### src/rtl/verilog_frame_tx.sv
`default_nettype none
// ============================================================================
// Module   : verilog_frame_tx
// Purpose  : Framed parallel-to-serial transmitter. A DATA_W-bit word taken
//            over a valid/ready handshake is sent LSB-first on one line as
//            {stop=1, even parity, data, start=0}. Each bit is held for
//            BIT_CYCLES clocks, and the line idles high.
// Ports    : clk         - rising-edge clock
//            rst         - asynchronous active-high reset
//            in_valid    - offered word valid
//            in_data     - offered word, sampled only at acceptance
//            in_ready    - high while IDLE (combinational)
//            tx_out      - registered serial line
//            busy        - registered, high while a frame is on the line
//            frame_count - completed frames, wraps modulo 256
// Revision : 1.0 - initial release
// ============================================================================
module verilog_frame_tx #(
    parameter int DATA_W     = 4,
    parameter int BIT_CYCLES = 2
) (
    input  logic              clk,
    input  logic              rst,
    input  logic              in_valid,
    input  logic [DATA_W-1:0] in_data,
    output logic              in_ready,
    output logic              tx_out,
    output logic              busy,
    output logic [7:0]        frame_count
);

    localparam int c_FRAME_W = DATA_W + 3;
    localparam int c_IDX_W   = $clog2(c_FRAME_W);
    localparam int c_CYC_W   = (BIT_CYCLES > 1) ? $clog2(BIT_CYCLES) : 1;

    localparam logic [c_IDX_W-1:0] c_IDX_LAST = c_IDX_W'(c_FRAME_W - 1);
    localparam logic [c_CYC_W-1:0] c_CYC_LAST = c_CYC_W'(BIT_CYCLES - 1);

    typedef enum logic [0:0] {
        S_IDLE  = 1'b0,
        S_SHIFT = 1'b1
    } state_t;

    state_t               r_state;
    state_t               w_state_nxt;
    logic [c_FRAME_W-1:0] r_shreg;
    logic [c_FRAME_W-1:0] w_shreg_nxt;
    logic [c_IDX_W-1:0]   r_bit_idx;
    logic [c_IDX_W-1:0]   w_bit_idx_nxt;
    logic [c_CYC_W-1:0]   r_cyc;
    logic [c_CYC_W-1:0]   w_cyc_nxt;
    logic                 r_tx;
    logic                 w_tx_nxt;
    logic                 r_busy;
    logic                 w_busy_nxt;
    logic [7:0]           r_count;
    logic [7:0]           w_count_nxt;

    always_ff @(posedge clk or posedge rst) begin
        if (rst) begin
            r_state   <= S_IDLE;
            r_shreg   <= '0;
            r_bit_idx <= '0;
            r_cyc     <= '0;
            r_tx      <= 1'b1;
            r_busy    <= 1'b0;
            r_count   <= 8'd0;
        end else begin
            r_state   <= w_state_nxt;
            r_shreg   <= w_shreg_nxt;
            r_bit_idx <= w_bit_idx_nxt;
            r_cyc     <= w_cyc_nxt;
            r_tx      <= w_tx_nxt;
            r_busy    <= w_busy_nxt;
            r_count   <= w_count_nxt;
        end
    end

    always_comb begin
        w_state_nxt   = r_state;
        w_shreg_nxt   = r_shreg;
        w_bit_idx_nxt = r_bit_idx;
        w_cyc_nxt     = r_cyc;
        w_tx_nxt      = r_tx;
        w_busy_nxt    = r_busy;
        w_count_nxt   = r_count;

        case (r_state)
            S_IDLE: begin
                w_tx_nxt   = 1'b1;
                w_busy_nxt = 1'b0;
                if (in_valid) begin
                    // The start bit is the loaded LSB, so it goes straight
                    // onto the line register at the accept edge.
                    w_shreg_nxt   = {1'b1, ^in_data, in_data, 1'b0};
                    w_bit_idx_nxt = '0;
                    w_cyc_nxt     = '0;
                    w_tx_nxt      = 1'b0;
                    w_busy_nxt    = 1'b1;
                    w_state_nxt   = S_SHIFT;
                end
            end

            S_SHIFT: begin
                w_tx_nxt = r_shreg[0];
                if (r_cyc == c_CYC_LAST) begin
                    w_cyc_nxt   = '0;
                    // Ones shift in behind the frame so the line is already
                    // high when the stop bit leaves.
                    w_shreg_nxt = {1'b1, r_shreg[DATA_W+2:1]};
                    w_tx_nxt    = w_shreg_nxt[0];
                    if (r_bit_idx == c_IDX_LAST) begin
                        w_state_nxt = S_IDLE;
                        w_tx_nxt    = 1'b1;
                        w_busy_nxt  = 1'b0;
                        w_count_nxt = r_count + 8'd1;
                    end else begin
                        w_bit_idx_nxt = r_bit_idx + c_IDX_W'(1);
                    end
                end else begin
                    w_cyc_nxt = r_cyc + c_CYC_W'(1);
                end
            end

            default: begin
                w_state_nxt = S_IDLE;
                w_tx_nxt    = 1'b1;
                w_busy_nxt  = 1'b0;
            end
        endcase
    end

    assign in_ready    = (r_state == S_IDLE);
    assign tx_out      = r_tx;
    assign busy        = r_busy;
    assign frame_count = r_count;

endmodule
`default_nettype wire

### config.mk
export PLATFORM = asap7
export DESIGN_NAME = verilog_frame_tx
export DESIGN_NICKNAME = d
export VERILOG_FILES = /design/src/rtl/verilog_frame_tx.sv
export SDC_FILE = /design/constraint.sdc
export NUM_CORES = 1
export LEC_CHECK = 0
export CORE_UTILIZATION = 55
export CORNER = BC
export CTS_CLUSTER_DIAMETER = 8
export CTS_CLUSTER_SIZE = 40
export DETAILED_ROUTE_END_ITERATION = 16
export DONT_BUFFER_PORTS = 1
export GPL_ROUTABILITY_DRIVEN = 0
export PLACE_DENSITY = 0.85
export SLEW_MARGIN = 15
export SYNTH_ARGS = -nofsm -noshare
export SYNTH_HDL_FRONTEND = slang
export SYNTH_SLANG_ARGS = --single-unit
### constraint.sdc
# times in ps, capacitances in fF
create_clock -name clk -period 320 [get_ports clk]
set_input_delay 48 -clock clk [delete_from_list [all_inputs] [get_ports clk]]
set_output_delay 48 -clock clk [all_outputs]
set_load 5 [all_outputs]
==> results of run 1 <==
[cells by family after synthesis]
family | after synthesis
buffers and inverters | 22
AND/OR/NAND/NOR | 25
AO/OA/AOI/OAI | 26
other | 1
XOR/XNOR | 9
flip-flops | 22
[layer usage]
metal | part of all wire, % | track usage, %
M2 | 33 | 11.5
M3 | 52 | 12.5
M4 | 11 | 2.54
M5 | 4.4 | 2.14
M6 | 0 | 0
M7 | 0 | 0
[critical path: cells and delay by family, from the launching register on]
kind                   cells  cell delay [ps]
AOI/OAI and AO/OA          3               69
DFF                        1               68
buffers and inverters      1               35
and+or+nand+nor            1               21
[cell type report]
type / instances / area [µm²]
multi-input cells: 60 / 6.82
flip-flops and latches: 22 / 8.34
tie cells: 22 / 0.962
well taps: 38 / 1.11
repair buffers: 1 / 0.0875
clock buffers: 4 / 0.394
fillers: 141 / 9.24
inverters: 17 / 0.744
[cell usage in the layout, fill, tap and decap left out, types with 3 or more instances in the layout]
cell type    instances
AO21x1               4
AOI21x1              4
BUFx2                3
DFFASRHQNx1         22
INVx1               17
NAND2x1              7
OA211x2              5
OA21x2               4
OAI21x1              6
OR2x2                3
OR3x1                4
TIEHIx1             22
XNOR2x1              3
XNOR2x2              5
[state kept, by name, indices dropped and copies added, names as in the netlist]
register	count
tx_out	1
frame_count	8
r_bit_idx	3
busy	1
r_state	1
r_cyc	1
r_shreg	7
[report_power, final]
| part | switching (mW) | internal [mW] | total (mW) |
|---|---|---|---|
| clock | 0.0303 | 0.0268 | 0.0572 |
| combinational | 0.135 | 0.111 | 0.246 |
| sequential | 0.0466 | 0.160 | 0.207 |
[path summary, 6_finish.rpt]
path                             from        endpoint  slack (ps)
max                           r_state      r_shreg[3]         113
max in group asynchronous         rst          tx_out         236
min                          in_valid          tx_out           4
min reg2reg                r_shreg[0]      r_shreg[0]          38
max reg2reg                   r_state      r_shreg[3]         113
min in group asynchronous         rst  frame_count[2]          30
[per-stage QoR]
step / setup WS, ps / hold WS [ps]
3_3_place_gp: 121 / 37.6
5_1_grt: 105 / 2.17
4_1_cts: 113 / 3.36
2_1_floorplan: 138 / 36.1
3_5_place_dp: 115 / 37.9
6_report: 113 / 4.35
[cell usage after synthesis (all sizes together) (3+ instances only)]
| cell | instances |
|---|---|
| OAI21 | 6 |
| OA211 | 5 |
| OR4 | 3 |
| INV | 17 |
| AO21 | 4 |
| OA21 | 4 |
| DFFASRHQN | 22 |
| OR3 | 6 |
| NAND2 | 7 |
| XNOR2 | 8 |
| AOI21 | 4 |
| BUF | 5 |
| OR2 | 3 |
==> impl_metrics.env, run 1 <==
export IMPL_status="finished clean"
export IMPL_rows=19
export IMPL_setup_tns_ps=0
export IMPL_hold_violations=0
export IMPL_max_stage_delay_ps=68
export IMPL_ios=18
export IMPL_grt_usage_pct=5.88
export IMPL_wl_m4_um=27
export IMPL_async_flop_share_pct=100
export IMPL_fmax_mhz=4840
export IMPL_cts_buffer_depth=2
export IMPL_m3_length_um=130
export IMPL_cp_start_kind="flip-flop"
export IMPL_yosysTopAreaCellShare_pct=51.1
export IMPL_power_density_mw_per_mm2=27600
export IMPL_synth_main_ff_cell="DFFASRHQNx1"
export IMPL_yosysSeqAreaShare_pct=51.1
export IMPL_cts_max_level=1
export IMPL_cp_required_ps=344
export IMPL_crit_fanout=17
export IMPL_drv_cap=0
export IMPL_synthXorXnorAreaFrac_pct=9.11
export IMPL_synth_area_per_cell_um2=0.156
export IMPL_num_vias=988
export IMPL_port_buffers=0
export IMPL_syn_inst=105
export IMPL_synth_compound_area_share_pct=17.8
export IMPL_synth_comb_area_leader="compound AO/OA/AOI/OAI gates"
export IMPL_critPathKind="flip-flop to flip-flop"
export IMPL_period_needed_ps=207
export IMPL_start_util_pct=58.9
export IMPL_path_cells="BUFx3 -> NAND2x1 -> OAI21x1 -> OA211x2 -> AOI21x1"
export IMPL_chipWidth_um=7.45
export IMPL_core_area_um2=27.7
export IMPL_drtAntennaViolNets=0
export IMPL_syn_area_um2=16.3
export IMPL_ys_warn_count=1
export IMPL_wire_per_inst_um=1.54
export IMPL_first_global_vias=991
export IMPL_path_clk_slew_ps=25
export IMPL_postCtsSetupRepairBufs=0
export IMPL_hold_depth=1
export IMPL_postLayoutCellArea_um2=18.5
export IMPL_skew_ps=2.62
export IMPL_yosys_top_cells_area="DFFASRHQNx1, XNOR2x2, INVx1"
export IMPL_crit_arrival_ps=231
export IMPL_routed_via_density=6.02
export IMPL_layout_cells_non_filler=164
export IMPL_cts_tree="done"
export IMPL_num_nets_final=134
export IMPL_max_slew_margin_rel_pct=56.5
export IMPL_wirelength_m2_um=83
export IMPL_first_iter_violations=66
export IMPL_place_hpwl_um=198
export IMPL_hold_class="input port to flip-flop"
export IMPL_cts_num_sinks=22
export IMPL_slowest_stage="DFFASRHQNx1"
export IMPL_final_core_util_pct=66.6
export IMPL_postPlaceCellArea_um2=18.1
export IMPL_synth_top_area_cell="DFFASRHQNx1"
export IMPL_syn2layout_area_growth_pct=13.0
export IMPL_worst_setup_path_end_kind="flip-flop"
export IMPL_synth_distinct_cells=26
export IMPL_clk_latency_ps=35
export IMPL_finalSetupViolations=0
export IMPL_cts_made_buffers=3
export IMPL_ys_ff_latch=22
export IMPL_cts_hold_buf=0
export IMPL_layout_drive_gt1_share_pct=23.8
export IMPL_dp_cells=160
export IMPL_drt_first_pass_iters=2
export IMPL_synthSimpleGateAreaFrac_pct=14.9
export IMPL_timing_final_crit_share_pct=64.6
export IMPL_p_leak_nw=8.43
export IMPL_finalMaxSlewViolations=0
export IMPL_ir_drop_uv=13600
export IMPL_antenna_cells=0
export IMPL_die_h_um=7.45
export IMPL_wl_um=252
export IMPL_p_total_mw=0.510
export IMPL_die_area_um2=55.5
export IMPL_grt_pass1_wl_um=434
export IMPL_grt_overflow_total=0
export IMPL_cts_resized=0
export IMPL_grt_start_max_net_pins=23
export IMPL_drc=0
export IMPL_worstMarginPinSlew_ps=139
export IMPL_rsz0062_at_grt="no"
export IMPL_clockRootBuffer="BUFx2"
export IMPL_ff2ff_path_depth=5
export IMPL_synth_fa_ha_area_share_pct=0
No activity file was read; power rests on OpenSTA's default activity.
==> run 2: changes to the inputs <==
--- a/config.mk
+++ b/config.mk
@@ -12,7 +12,7 @@
 export DETAILED_ROUTE_END_ITERATION = 16
 export DONT_BUFFER_PORTS = 1
 export GPL_ROUTABILITY_DRIVEN = 0
-export PLACE_DENSITY = 0.85
+export PLACE_DENSITY = 0.88
 export SLEW_MARGIN = 15
 export SYNTH_ARGS = -nofsm -noshare
 export SYNTH_HDL_FRONTEND = slang
==> constraint.sdc (replaced) <==
# times in ps, capacitances in fF
create_clock -name clk -period 180 [get_ports clk]
set_input_delay 27 -clock clk [delete_from_list [all_inputs] [get_ports clk]]
set_output_delay 27 -clock clk [all_outputs]
set_load 5 [all_outputs]
==> impl_metrics.env, run 2 (same netlist as run 1, synthesis figures left out) <==
export IMPL_status="finished clean"
export IMPL_slowest_stage="DFFASRHQNx1"
export IMPL_skew_ps=2.73
export IMPL_worstReg2RegEnd="frame_count[6]"
export IMPL_drv_cap=0
export IMPL_cp_common_cell="OR5x1"
export IMPL_critPathCapture="frame_count[6]"
export IMPL_power_density_mw_per_mm2=49200
export IMPL_worstMarginPinSlew_ps=79.9
export IMPL_period_needed_ps=175
export IMPL_postCtsSetupRepairBufs=0
export IMPL_ir_drop_uv=24400
export IMPL_ios=18
export IMPL_grt_pass1_wl_um=438
export IMPL_max_stage_delay_ps=47
export IMPL_final_setup_worst_slack_ps=5.15
export IMPL_crit_fanout=6
export IMPL_place_ws_ps=10.5
export IMPL_fillers=142
export IMPL_wl_um=248
export IMPL_first_iter_violations=25
export IMPL_max_slew_margin_rel_pct=75.0
export IMPL_postLayoutCellArea_um2=19.6
export IMPL_grt_overflow_total=0
export IMPL_die_h_um=7.45
export IMPL_finalMaxSlewViolations=0
export IMPL_core_area_um2=27.7
export IMPL_num_vias=1043
export IMPL_clk_latency_ps=35
export IMPL_chipWidth_um=7.45
export IMPL_path_cells="OR2x2 -> OR5x1 -> OR5x1 -> XNOR2x1"
export IMPL_final_cell_mix="DFFASRHQNx1, TIEHIx1, INVx1, BUFx3, NAND2x1"
export IMPL_worst_setup_path_end_kind="flip-flop"
export IMPL_place_hpwl_um=199
export IMPL_rsz0062_at_grt="no"
export IMPL_path_clk_slew_ps=27
export IMPL_layout_drive_gt1_share_pct=30.9
export IMPL_hold_violations=0
export IMPL_fmax_mhz=5720
export IMPL_grt_start_max_net_pins=18
export IMPL_wire_per_inst_um=1.40
export IMPL_drc=0
export IMPL_cts_num_sinks=22
export IMPL_cts_tree="done"
export IMPL_cts_buffer_depth=2
export IMPL_reg2reg_from="r_bit_idx[2]"
export IMPL_cp_required_ps=202
export IMPL_die_area_um2=55.5
export IMPL_postPlaceCellArea_um2=18.9
export IMPL_critPathKind="flip-flop to flip-flop"
export IMPL_cp_start_kind="flip-flop"
export IMPL_timing_final_crit_share_pct=97.1
export IMPL_clockRootBuffer="BUFx2"
export IMPL_r2r_slack_ps=5
export IMPL_cts_made_buffers=3
export IMPL_drtAntennaViolNets=0
export IMPL_drt_first_pass_iters=2
export IMPL_grt_usage_pct=5.83
export IMPL_largest_reg_flops=8
export IMPL_cts_max_level=1
export IMPL_crit_start="r_bit_idx[2]"
export IMPL_start_util_pct=58.9
export IMPL_finalSetupViolations=0
export IMPL_hold_class="input port to flip-flop"
export IMPL_routed_via_density=5.89
export IMPL_syn2layout_area_growth_pct=19.7
export IMPL_seq_area_um2=8.34
export IMPL_port_buffers=0
export IMPL_p_leak_nw=9.32
export IMPL_ff2ff_path_depth=4
export IMPL_final_core_util_pct=70.6
export IMPL_first_global_vias=992
export IMPL_rows=19
export IMPL_multi_input_area_um2=6.82
export IMPL_cts_resized=0
export IMPL_num_nets_final=147
export IMPL_setup_tns_ps=0
export IMPL_antenna_cells=0
export IMPL_crit_arrival_ps=196
## run 2: how the worst min path moves through the flow
stage             start      endpoint  cells past startpoint
6_report       in_valid  r_bit_idx[2]                      3
3_3_place_gp   in_valid        tx_out                      1
2_1_floorplan  in_valid        tx_out                      1
3_5_place_dp   in_valid        tx_out                      1
5_1_grt        in_valid  r_bit_idx[2]                      3
4_1_cts        in_valid  r_bit_idx[2]                      3
## run 2: through the flow
stage	hold WS (ps)	power, mW	instances
2_1_floorplan	22.6	0.786	126
3_3_place_gp	23.4	0.856	170
3_5_place_dp	23.2	0.864	170
4_1_cts	2.68	0.965	177
5_1_grt	2.98	0.994	177
6_report	2.56	0.961	177
## run 2: worst max-delay path, delay by kind of cell (launching register included)
kind                      cells  cell delay (ps)
DFF                           1               47
xor gates and xnor gates      1               10
and+or+nand+nor               3              103
## run 2: per-layer routing
| layer | track usage, % | wire (µm) |
|---|---|---|
| M3 | 11.1 | 119 |
| M7 | 0 | 0 |
| M4 | 2.39 | 23 |
| M6 | 0 | 0 |
| M5 | 1.33 | 8 |
| M2 | 13.8 | 96 |
## run 2: timing repair
action,4_1_cts,5_1_grt
endpoints found under the hold margin,14,0
endpoints found under the setup margin,0,0
hold buffers,3,0
## run 2: layout make-up
| class | instances | area share (%) |
|---|---|---|
| Timing Repair Buffer | 14 | 6.04 |
| Sequential cell | 22 | 42.7 |
| Inverter | 17 | 3.80 |
| Tap cell | 38 | 5.67 |
| Tie cell | 22 | 4.92 |
| Multi-Input combinational cell | 60 | 34.9 |
| Clock buffer | 4 | 2.01 |
## run 2: report_power, final
| group | internal (mW) | switching, mW | total [mW] |
|---|---|---|---|
| logic | 0.242 | 0.273 | 0.515 |
| registers | 0.284 | 0.0594 | 0.344 |
| clock network | 0.0477 | 0.0552 | 0.103 |
==> run 3: changes to the inputs <==
--- a/config.mk
+++ b/config.mk
@@ -13,6 +13,7 @@
 export DONT_BUFFER_PORTS = 1
 export GPL_ROUTABILITY_DRIVEN = 0
 export PLACE_DENSITY = 0.88
+export REMOVE_ABC_BUFFERS = 1
 export SLEW_MARGIN = 15
 export SYNTH_ARGS = -nofsm -noshare
 export SYNTH_HDL_FRONTEND = slang
==> impl_metrics.env, run 3 (same netlist as run 1, synthesis figures left out) <==
export IMPL_final_setup_worst_slack_ps=0.372
export IMPL_power_density_mw_per_mm2=49500
export IMPL_crit_fanout=6
export IMPL_cp_start_kind="flip-flop"
export IMPL_largest_reg_flops=8
export IMPL_num_vias=1077
export IMPL_path_clk_slew_ps=26
export IMPL_hold_violations=0
export IMPL_chipWidth_um=7.45
export IMPL_fillers=140
export IMPL_cts_made_buffers=3
export IMPL_max_slew_margin_rel_pct=85.4
export IMPL_period_needed_ps=180
export IMPL_antenna_cells=0
export IMPL_cts_buffer_depth=2
export IMPL_first_global_vias=1029
export IMPL_status="finished clean"
export IMPL_ff2ff_path_depth=4
export IMPL_power_switching_mw=0.397
export IMPL_cts_max_level=1
export IMPL_skew_ps=2.65
export IMPL_rows=19
export IMPL_grt_pass1_wl_um=471
export IMPL_num_nets_final=153
export IMPL_ir_drop_uv=24400
export IMPL_finalMaxSlewViolations=0
export IMPL_worst_setup_path_end_kind="flip-flop"
export IMPL_drt_first_pass_iters=2
export IMPL_start_util_pct=58.9
export IMPL_reg2reg_from="r_bit_idx[2]"
export IMPL_p_int_mw=0.595
export IMPL_grt_start_max_net_pins=15
export IMPL_final_core_util_pct=72.3
export IMPL_port_buffers=0
export IMPL_p_leak_nw=9.66
export IMPL_wire_per_inst_um=1.47
export IMPL_r2r_slack_ps=0.4
export IMPL_die_area_um2=55.5
export IMPL_power_share_clock_pct=10.3
export IMPL_finalSetupViolations=0
export IMPL_grt_usage_pct=6.34
export IMPL_final_cell_mix="DFFASRHQNx1, TIEHIx1, INVx1, BUFx3, BUFx2"
export IMPL_drv_cap=0
export IMPL_combinationalPowerShare_pct=54.7
export IMPL_crit_arrival_ps=201
export IMPL_layout_drive_gt1_share_pct=33.8
export IMPL_swShare_pct=40.0
export IMPL_worstReg2RegEnd="frame_count[6]"
export IMPL_worstMarginPinSlew_ps=46.6
export IMPL_place_hpwl_um=208
export IMPL_hp_start="in_valid"
export IMPL_clk_latency_ps=34
export IMPL_timing_final_crit_share_pct=99.8
export IMPL_ios=18
export IMPL_drtAntennaViolNets=0
export IMPL_die_h_um=7.45
export IMPL_rsz0062_at_grt="yes"
export IMPL_routed_via_density=5.89
export IMPL_cp_required_ps=201
export IMPL_clockRootBuffer="BUFx2"
export IMPL_first_iter_violations=63
export IMPL_postPlaceCellArea_um2=18.9
export IMPL_p_total_mw=0.991
export IMPL_drc=0
export IMPL_place_ws_ps=4.31
export IMPL_hold_depth=3
export IMPL_core_area_um2=27.7
export IMPL_critPathKind="flip-flop to flip-flop"
export IMPL_grt_overflow_total=0
export IMPL_postLayoutCellArea_um2=20.0
export IMPL_whs_endpoint="r_bit_idx[2]"
export IMPL_hold_class="input port to flip-flop"
export IMPL_cts_resized=0
export IMPL_wl_um=269
export IMPL_syn2layout_area_growth_pct=22.7
export IMPL_cts_tree="done"
export IMPL_fmax_mhz=5570
export IMPL_cts_num_sinks=22
export IMPL_seqPwrFrac_pct=35.1
run 3: worst max-delay path by stage:
| stage | startpoint | end | slack [ps] | cells past startpoint |
|---|---|---|---|---|
| 2_1_floorplan | r_state | frame_count[6] | -38 | 3 |
| 3_3_place_gp | r_bit_idx[2] | frame_count[6] | 9 | 4 |
| 4_1_cts | r_bit_idx[2] | frame_count[6] | 2 | 4 |
| 3_5_place_dp | r_bit_idx[2] | frame_count[6] | 4 | 4 |
| 6_report | r_bit_idx[2] | frame_count[6] | 0.4 | 4 |
| 5_1_grt | r_bit_idx[2] | frame_count[6] | -4 | 4 |
run 3: metal layers:
layer	up-vias	part of all wire [%]	global-route usage, %	wire, µm
M7	-	0	0	0
M6	0	0	0	0
M5	0	5.9	3.03	16
M4	19	9.7	1.45	26
M3	77	51	12.2	137
M2	581	33	14.5	89
M1	400	-	-	-
run 3: worst max-delay path: stages (launching register included):
cell and delay (ps):
DFFASRHQNx1 48, OR2x2 22, OR5x1 46, OR5x1 40
XNOR2x1 10
run 3: area by class of cell:
cell class / count / area, µm² / area share, %
clock buffer: 4 / 0.394 / 1.97
inverter: 17 / 0.744 / 3.71
multi-input combinational: 60 / 6.82 / 34.1
sequential: 22 / 8.34 / 41.6
tap: 38 / 1.11 / 5.53
tie: 22 / 0.962 / 4.80
timing repair buffer: 20 / 1.66 / 8.30
run 3: per-stage QoR:
stage | setup TNS [ps] | hold slack (ps) | cells
after global placement | 0 | 23.3 | 169
final | 0 | 2.30 | 183
after global routing | -3.99 | 2.44 | 183
after detailed placement | 0 | 23.8 | 169
after floorplan | -462 | 22.6 | 121
after CTS | 0 | 1.95 | 180
run 3: power groups by stage:
stage                     sequential [mW]  combinational [mW]  clock [mW]
after detailed placement            0.354               0.505           0
after floorplan                     0.384               0.383           0
after global routing                0.352               0.566       0.108
after global placement              0.350               0.495           0
final                               0.348               0.542       0.102
after CTS                           0.348               0.523       0.103
run 3: timing repair:
action | 4_1_cts | 5_1_grt
endpoints found under the hold margin | 11 | 0
setup buffers | 1 | 3
setup endpoints to repair | 1 | 5
pin swaps | 2 | 3
hold buffers | 6 | 0
